==> src/rtl/seg_scan_ctrl_pkg.sv <==
// Shared constants, state encoding and digit-code helper for the seven-segment scan scheduler.
package seg_scan_ctrl_pkg;

  localparam logic [4:0] SYMBOL_CODE   = 5'h10;
  localparam int         NUM_DIGITS    = 8;
  localparam logic [7:0] BLANK_DIG_SEL = 8'h00;

  localparam logic [1:0] ST_IDLE_ENC  = 2'd0;
  localparam logic [1:0] ST_BLANK_ENC = 2'd1;
  localparam logic [1:0] ST_SHOW_ENC  = 2'd2;

  typedef enum logic [1:0] {
    IDLE  = ST_IDLE_ENC,
    BLANK = ST_BLANK_ENC,
    SHOW  = ST_SHOW_ENC
  } scan_state_e;

  // Code handed to hex_seg7 for one digit of an image: nibble or the symbol code.
  function automatic logic [4:0] digit_code(input logic [31:0] data,
                                            input logic [7:0]  mask,
                                            input logic [2:0]  idx);
    logic [3:0] nib;
    nib = data[{idx, 2'b00} +: 4];
    return mask[idx] ? SYMBOL_CODE : {1'b0, nib};
  endfunction

endpackage

==> src/rtl/seg_prescaler.sv <==
// Slot-time counter: counts 0..CLK_DIV-1 and strobes the last cycle of the slot and of its blanking window.
module seg_prescaler #(
  parameter int CLK_DIV   = 50000,
  parameter int BLANK_CYC = 500
) (
  input  logic clk,
  input  logic rtsn,
  input  logic clr,
  output logic tc,
  output logic blank_end
);

  localparam int CNT_W = (CLK_DIV > 1) ? $clog2(CLK_DIV) : 1;
  localparam logic [CNT_W-1:0] CNT_LAST   = CNT_W'(CLK_DIV - 1);
  localparam logic [CNT_W-1:0] BLANK_LAST = CNT_W'(BLANK_CYC - 1);

  logic [CNT_W-1:0] cnt;

  assign tc        = (cnt == CNT_LAST);
  // With BLANK_CYC = 0 there is no blanking window, so the strobe never fires.
  assign blank_end = (BLANK_CYC != 0) && (cnt == BLANK_LAST);

  always_ff @(posedge clk) begin
    if (!rtsn || clr) begin
      cnt <= '0;
    end else if (tc) begin
      cnt <= '0;
    end else begin
      cnt <= cnt + 1'b1;
    end
  end

endmodule

==> src/rtl/seg_scan_ctrl.sv <==
// Eight-digit scan scheduler: digit sequencing with per-slot blanking and a
// double-buffered display image that is swapped only at frame boundaries.
module seg_scan_ctrl
  import seg_scan_ctrl_pkg::*;
#(
  parameter int CLK_DIV   = 50000,
  parameter int BLANK_CYC = 500
) (
  input  logic        clk,
  input  logic        rtsn,
  input  logic        enable,
  input  logic        upd_valid,
  input  logic [31:0] upd_data,
  input  logic [7:0]  upd_symmask,
  output logic        upd_ready,
  output logic [7:0]  dig_sel,
  output logic [4:0]  dig_code,
  output logic        frame_done,
  output scan_state_e dbg_state
);

  localparam int IDX_W = $clog2(NUM_DIGITS);
  localparam logic [IDX_W-1:0] LAST_IDX = IDX_W'(NUM_DIGITS - 1);
  localparam scan_state_e SLOT_FIRST = (BLANK_CYC == 0) ? SHOW : BLANK;

  scan_state_e      state, state_nxt;
  logic [IDX_W-1:0] idx, idx_nxt;
  logic             tc, blank_end, cnt_clr, slot_wrap, slot_start;
  logic             xfer, swap, pend_full;
  logic [31:0]      act_data, act_data_nxt, pend_data;
  logic [7:0]       act_mask, act_mask_nxt, pend_mask;

  seg_prescaler #(
    .CLK_DIV   (CLK_DIV),
    .BLANK_CYC (BLANK_CYC)
  ) u_prescaler (
    .clk       (clk),
    .rtsn      (rtsn),
    .clr       (cnt_clr),
    .tc        (tc),
    .blank_end (blank_end)
  );

  // Update handshake: a transfer happens on any posedge where upd_valid && upd_ready;
  // upd_ready is high exactly while the pending buffer is empty, and the source
  // must hold upd_valid and its data stable until that transfer edge.
  assign upd_ready  = !pend_full;
  assign xfer       = upd_valid && upd_ready;

  assign cnt_clr    = (state == IDLE) || !enable;
  assign slot_wrap  = (state != IDLE) && tc;
  assign frame_done = slot_wrap && (idx == LAST_IDX);
  assign dbg_state  = state;

  // xfer and swap are mutually exclusive: a transfer needs an empty pending buffer.
  assign swap         = pend_full && (frame_done || (state == IDLE));
  assign act_data_nxt = swap ? pend_data : act_data;
  assign act_mask_nxt = swap ? pend_mask : act_mask;

  always_comb begin
    state_nxt  = state;
    idx_nxt    = idx;
    slot_start = 1'b0;
    dig_sel    = BLANK_DIG_SEL;
    if (state == SHOW) begin
      dig_sel = 8'h80 >> idx;
    end
    if (!enable) begin
      state_nxt = IDLE;
      idx_nxt   = '0;
    end else begin
      unique case (state)
        IDLE: begin
          state_nxt  = SLOT_FIRST;
          idx_nxt    = '0;
          slot_start = 1'b1;
        end
        BLANK: begin
          if (blank_end) state_nxt = SHOW;
        end
        SHOW: begin
          if (slot_wrap) begin
            state_nxt  = SLOT_FIRST;
            idx_nxt    = idx + 1'b1;
            slot_start = 1'b1;
          end
        end
        default: state_nxt = IDLE;
      endcase
    end
  end

  always_ff @(posedge clk) begin
    if (!rtsn) begin
      state <= IDLE;
      idx   <= '0;
    end else begin
      state <= state_nxt;
      idx   <= idx_nxt;
    end
  end

  // The next slot's code is taken from the post-swap image so digit 0 of a new frame is already new.
  always_ff @(posedge clk) begin
    if (!rtsn) begin
      dig_code  <= SYMBOL_CODE;
      act_data  <= '0;
      act_mask  <= 8'hFF;
      pend_data <= '0;
      pend_mask <= '0;
      pend_full <= 1'b0;
    end else begin
      act_data <= act_data_nxt;
      act_mask <= act_mask_nxt;
      if (slot_start) begin
        dig_code <= digit_code(act_data_nxt, act_mask_nxt, idx_nxt);
      end
      if (xfer) begin
        pend_data <= upd_data;
        pend_mask <= upd_symmask;
        pend_full <= 1'b1;
      end else if (swap) begin
        pend_full <= 1'b0;
      end
    end
  end

endmodule

==> config.mk <==
export PLATFORM = ihp-sg13g2
export DESIGN_NAME = seg_scan_ctrl
export DESIGN_NICKNAME = d
export VERILOG_FILES = /design/src/rtl/seg_scan_ctrl_pkg.sv /design/src/rtl/seg_prescaler.sv /design/src/rtl/seg_scan_ctrl.sv
export SDC_FILE = /design/constraint.sdc
export NUM_CORES = 1
export LEC_CHECK = 0
export BUFFER_PORTS_ARGS = -buffer_cell sg13g2_buf_1
export CAP_MARGIN = 0
export CORE_AREA = 20 20 148 151
export DETAILED_ROUTE_END_ITERATION = 16
export DIE_AREA = 0 0 168 171
export GPL_TIMING_DRIVEN = 1
export PLACE_DENSITY = 0.84
export REMOVE_ABC_BUFFERS = 1
export SLEW_MARGIN = 0
export SYNTH_ARGS = -nofsm -noshare
export SYNTH_HDL_FRONTEND = slang
export SYNTH_HIERARCHICAL = 1
export SYNTH_SLANG_ARGS = --single-unit
==> constraint.sdc <==
create_clock -name clk -period 2.8 [get_ports clk]
set_input_delay 0.14 -clock clk [delete_from_list [all_inputs] [get_ports clk]]
set_output_delay 0.14 -clock clk [all_outputs]
set_load 0.1 [all_outputs]
Yosys cells after proc, flatten, opt, wreduce, memory -nomap -nowiden
Cells that the tools add are included.
{"block": "word_totals", "ff_bits": 107, "out_inout_bits": 17, "word_cells": 54}
{"block": "op_classes", "addsub": 2, "order_cmp": 1, "eq_ne": 7, "shifts": 2, "muxes": 17, "n_reduce_logical": 16}
{"operator": "32-bit two-way mux", "n": 1}
{"operator": "32-bit by 6-bit variable part select with 4-bit output", "n": 1}
{"operator": "16-bit by 1-bit adder with 16-bit output, second input constant", "n": 1}
{"operator": "16-bit equality test, second input constant", "n": 1}
{"operator": "16-bit by 9-bit equality test with 1-bit output, second input constant", "n": 1}
{"operator": "8-bit two-way mux", "n": 2}
{"operator": "8-bit by 3-bit >> shifter with 8-bit output, first input constant", "n": 1}
{"operator": "3-bit two-way mux", "n": 2}
{"operator": "2-bit one-hot mux with 3 select lines", "n": 1}
{"operator": "3-bit one-hot mux with 2 select lines", "n": 1}
{"operator": "1-bit two-way mux", "n": 5}
{"operator": "5-bit two-way mux", "n": 1}
{"operator": "1-bit logical AND", "n": 4}
{"operator": "3-bit by 4-bit < comparator with 1-bit output, second input constant", "n": 1}
{"operator": "2-bit two-way mux", "n": 2}
{"operator": "2-bit inequality test, second input constant", "n": 2}
{"operator": "2-bit AND reduction", "n": 2}
{"operator": "2-bit nonzero test", "n": 2}
{"operator": "3-bit by 1-bit adder with 3-bit output, second input constant", "n": 1}
{"operator": "1-bit binary-select mux with 3-bit select", "n": 1}
{"operator": "3-bit equality test, second input constant", "n": 1}
{"operator": "1-bit zero test", "n": 3}
{"operator": "1-bit logical OR", "n": 3}
{"operator": "2-bit by 1-bit equality test with 1-bit output, second input constant", "n": 1}
{"operator": "4 further kinds", "n": 4}

Logic depth before layout (Yosys ltp)
{"block": "depth", "word_depth": 9, "mapped_depth": 13, "depth_no_buf": 10}

Cells and area by module
Netlist, hierarchy kept.
{"module": "seg_scan_ctrl", "n_inst": 1, "cells_each": 434, "area_each_um2": 8556.6, "seq_area_each_um2": 4458.0}
{"module": "seg_prescaler", "n_inst": 1, "cells_each": 90, "area_each_um2": 1549.5, "seq_area_each_um2": 783.8}

Worst setup path after synthesis
No wires, ideal clock.
{"block": "synth_path", "path_type": "register to output", "from": "reg state[1], in the netlist dbg_state[1]", "to": "out dig_sel[7]", "arrival_time_ps": 1940, "slack_ps": 720, "path_stages_with_launch": 6, "path_buffers": 1, "path_cell_list": "dfrbpq_1 > buf_4 > inv_1 > nor2_1 > nand2b_1 > nor3_1"}
{"block": "synth_via", "elab_chain_cells": 2}
{"element": "start: declaration", "line": "seg_scan_ctrl.sv:26", "source": "scan_state_e state, state_nxt;"}
{"element": "start signal: assignment", "line": "seg_scan_ctrl.sv:98", "source": "state <= state_nxt;"}
{"element": "2-bit equality test", "line": "seg_scan_ctrl.sv:65", "source": "if (state == SHOW) begin"}
{"element": "8-bit two-way mux", "line": "seg_scan_ctrl.sv:65"}
{"element": "end: declaration", "line": "seg_scan_ctrl.sv:16", "source": "output logic [7:0] dig_sel,"}
No other way between the ends.

Final worst setup path
{"block": "layout_path", "from": "reg u_prescaler.cnt[10]", "to": "reg dig_code[3]"}
{"block": "layout_via", "elab_chain_cells": 9, "elab_cells_between_ends": 17}
{"element": "start: declaration", "line": "seg_prescaler.sv:17", "source": "logic [CNT_W-1:0] cnt;"}
{"element": "start signal: assignment", "line": "seg_prescaler.sv:29", "source": "cnt <= cnt + 1'b1;"}
{"element": "16-bit equality test *", "line": "seg_prescaler.sv:19", "source": "assign tc = (cnt == CNT_LAST);"}
{"element": "via tc", "line": "seg_scan_ctrl.sv:28", "source": "logic tc, blank_end, cnt_clr, slot_wrap, slot_start;"}
{"element": "1-bit logical AND *", "line": "seg_scan_ctrl.sv:51", "source": "assign slot_wrap = (state != IDLE) && tc;"}
{"element": "branches (longest 7 deep; another with 32-bit by 6-bit variable part select with 4-bit output)"}
{"element": "end signal: assignment", "line": "seg_scan_ctrl.sv:116", "source": "dig_code <= digit_code(act_data_nxt, act_mask_nxt, idx_nxt);"}
{"element": "end: declaration", "line": "seg_scan_ctrl.sv:17", "source": "output logic [4:0] dig_code,"}
Mark *: on every way through the listed nets, which the timed path passes. The select of a mux whose other input is x is not followed.
A chain may end at the register's enable or synchronous reset.

==> summary.txt <==
largest cells by area after synthesis: dfrbpq_1 (52%), mux2_1 (9.3%), mux4_1 (6.8%), nand2b_1 (4.4%), nand2_1 (3.9%)
DRT iter0 DRCs: 128
clock period minus worst slack: 2410 ps
max_cap viols: 0
Setup WS pre-CTS: 440 ps
max-fanout violation count: 1
first-pass GRT wire length: 27,400 um
post-synth cell types: 31
crit end category: flop
Lkg Pwr: 308 nW
Rel. slew slack: 82.7%
I/O pin total: 61
# Taps: 0
number of global-route vias before repair: 4,404
H-Tree Depth: 4
#FFs+latches synth: 107
Worst Max-Slew Pin Slew: 433 ps
Critical Path RT: 3030 ps
deepest clock path buffer count: 2
crit path DAT: 2630 ps
top cell type's share of synthesized area: 51.9%
Cells after Synth: 524
final wirelength: 17,000 um
fin util: 77.1%
Hold Path Stages: 3
initial antenna violation count: 0
Layout Nets: 800
sequential area share after synthesis: 51.9%
status: finished, violations left
Avg Inst Size Synth: 19.3 sq um
Slew Limit Fails: 0
port bufs: 60
Vias/cell: 5.51
RSZ-0062 raised after global routing: no
Skew-Pair Late Insertion Delay: 340 ps
maximum vdd drop: 6.00 mV
Clock Skew: 5.87 ps
Antenna Nets Post-Route: 0
leading area contributor after synthesis: dfrbpq_1
# rows: 33
ys flop type: dfrbpq_1
clk sinks: 107
Worst Hold Class: input port to flop
largest net degree at the start of global routing: 17
Setup Fix Bufs, Post-CTS: 0
DR pass1 iterations: 4
Final period util: 86.1%
Core Box Area: 15,900 sq um
Commonest cells post-synth: dfrbpq_1 (107), nand2_1 (54), mux2_1 (52)
CTS tree: built
Routed WL per cell: 22.4 um
routed vias: 4,184
R2R cell count: 11
antenna diode count: 0
Routability Congestion: 0.526
Inst Count DP: 697
Overall Global Routing Usage: 8.23%
Starting Density: 63.5%
detailed-route DRC error count: 0
synthesized cell area: 10,100 sq um
P&R area growth vs syn: 21.5%
Final Non-Filler Cells: 759
PD cells: 258 nW/um^2
Final setup viols: 0
CTS buffer count: 17
Peak Freq: 415 MHz
failing checks: fanout limit
post-route setup TNS: 0 ps
Ys Warns: 4
chip height: 171 um
Final HPWL DP: 12,700 um
fillcell total: 617
most frequent cell after synthesis: dfrbpq_1
Die W: 168 um
Root Driver: buf_4
CP Launch Type: flop
share of cells above drive strength 1: 3.03%
Final Hold Fails: 0
critical path class: flop to flop
CTS clk-pin slew, worst paths: 40 ps
worst-path maximum fanout: 8
final worst slack: 390 ps
grt ovf: 0
full die area: 28,700 sq um
critical path, cell delays in order, from the launching register on:
cell      delay (ps)
dfrbpq_1         230
nor4_2           180
nand4_1          150
nor2_1           270
and4_1           250
o21ai_1          200
buf_1            200
buf_1            210
mux4_1           230
mux2_1           120
mux2_1           120
a21o_1           120
power breakdown:
| part | total [W] | internal [W] | switching (W) |
|---|---|---|---|
| Combinational | 0.000241 | 0.000131 | 0.000110 |
| Sequential | 0.00214 | 0.00211 | 0.0000231 |
| Clock | 0.000793 | 0.000437 | 0.000356 |
| Total | 0.00317 | 0.00268 | 0.000489 |
per-layer routing:
layer / global-route usage (%) / part of all wire, % / routed length (um)
Metal2: 22.6 / 59 / 10000
Metal3: 11.8 / 40 / 6730
Metal4: 0 / 1.7 / 298
Metal5: 0 / 0 / 0
state kept, by name (all words and copies together) (netlist names):
signal	count
dig_code	5
dbg_state	2
pend_mask	8
u_prescaler/cnt	16
act_mask	8
pend_data	32
pend_full	1
idx	3
act_data	32
cell type report:
cell class	instances	area [sq um]	area share [%]
tie	107	777	6.33
clock inverter	5	27.2	0.222
sequential	107	5240	42.7
clock buffer	17	392	3.19
multi-input combinational	371	4380	35.7
inverter	5	27.2	0.222
timing repair buffer	147	1430	11.7
placed cells by master, fill, tap and decap left out, drive strengths merged, types with 11 or more instances in the layout:
cell type / synthesis / routed
mux4: 18 / 18
tiehi: 2 / 107
nand2: 54 / 54
nand2b: 50 / 50
xnor2: 11 / 11
dfrbpq: 107 / 107
nor2: 36 / 36
dlygate4sd3: 0 / 40
mux2: 52 / 52
buf: 39 / 124
and2: 40 / 40
a21oi: 44 / 44
path summary, 6_finish.rpt:
check / slack [ps] / endpoint / start
worst max-delay path: 390 / dig_code[3]$_SDFFE_PN0P_ / u_prescaler/cnt[10]$_SDFF_PP0_
worst min-delay path: 110 / idx[2]$_SDFF_PN0_ / enable
worst max register to register: 390 / dig_code[3]$_SDFFE_PN0P_ / u_prescaler/cnt[10]$_SDFF_PP0_
worst min register to register: 320 / pend_mask[4]$_SDFFE_PN0P_ / pend_mask[4]$_SDFFE_PN0P_
kinds of logic (layout without fill, tap and decap cells):
kind of cell,after synthesis,after routing,synth area share (%)
AOI/OAI and AO/OA,59,59,5.53
xor gates and xnor gates,15,15,2.15
buffers and inverters,44,174,4.69
DFF,107,107,51.9
muxes,70,70,16.1
other,2,107,0.144
and+or+nand+nor,227,227,19.5
metrics by stage:
stage / total power, W / cell area [sq um] / hold slack [ps]
final: 0.00317 / 12300 / 115
after global routing: 0.00326 / 12300 / 105
after CTS: 0.00318 / 12300 / 5.68
after detailed placement: 0.00236 / 11200 / 302
after global placement: 0.00235 / 11200 / 296
after floorplan: 0.00234 / 10400 / 205
repair_timing:
action                    4_1_cts  5_1_grt
gates resized for setup         0        0
hold endpoints to repair       39        1
hold buffers                   39        1
Power figures use the tool's default switching activity.
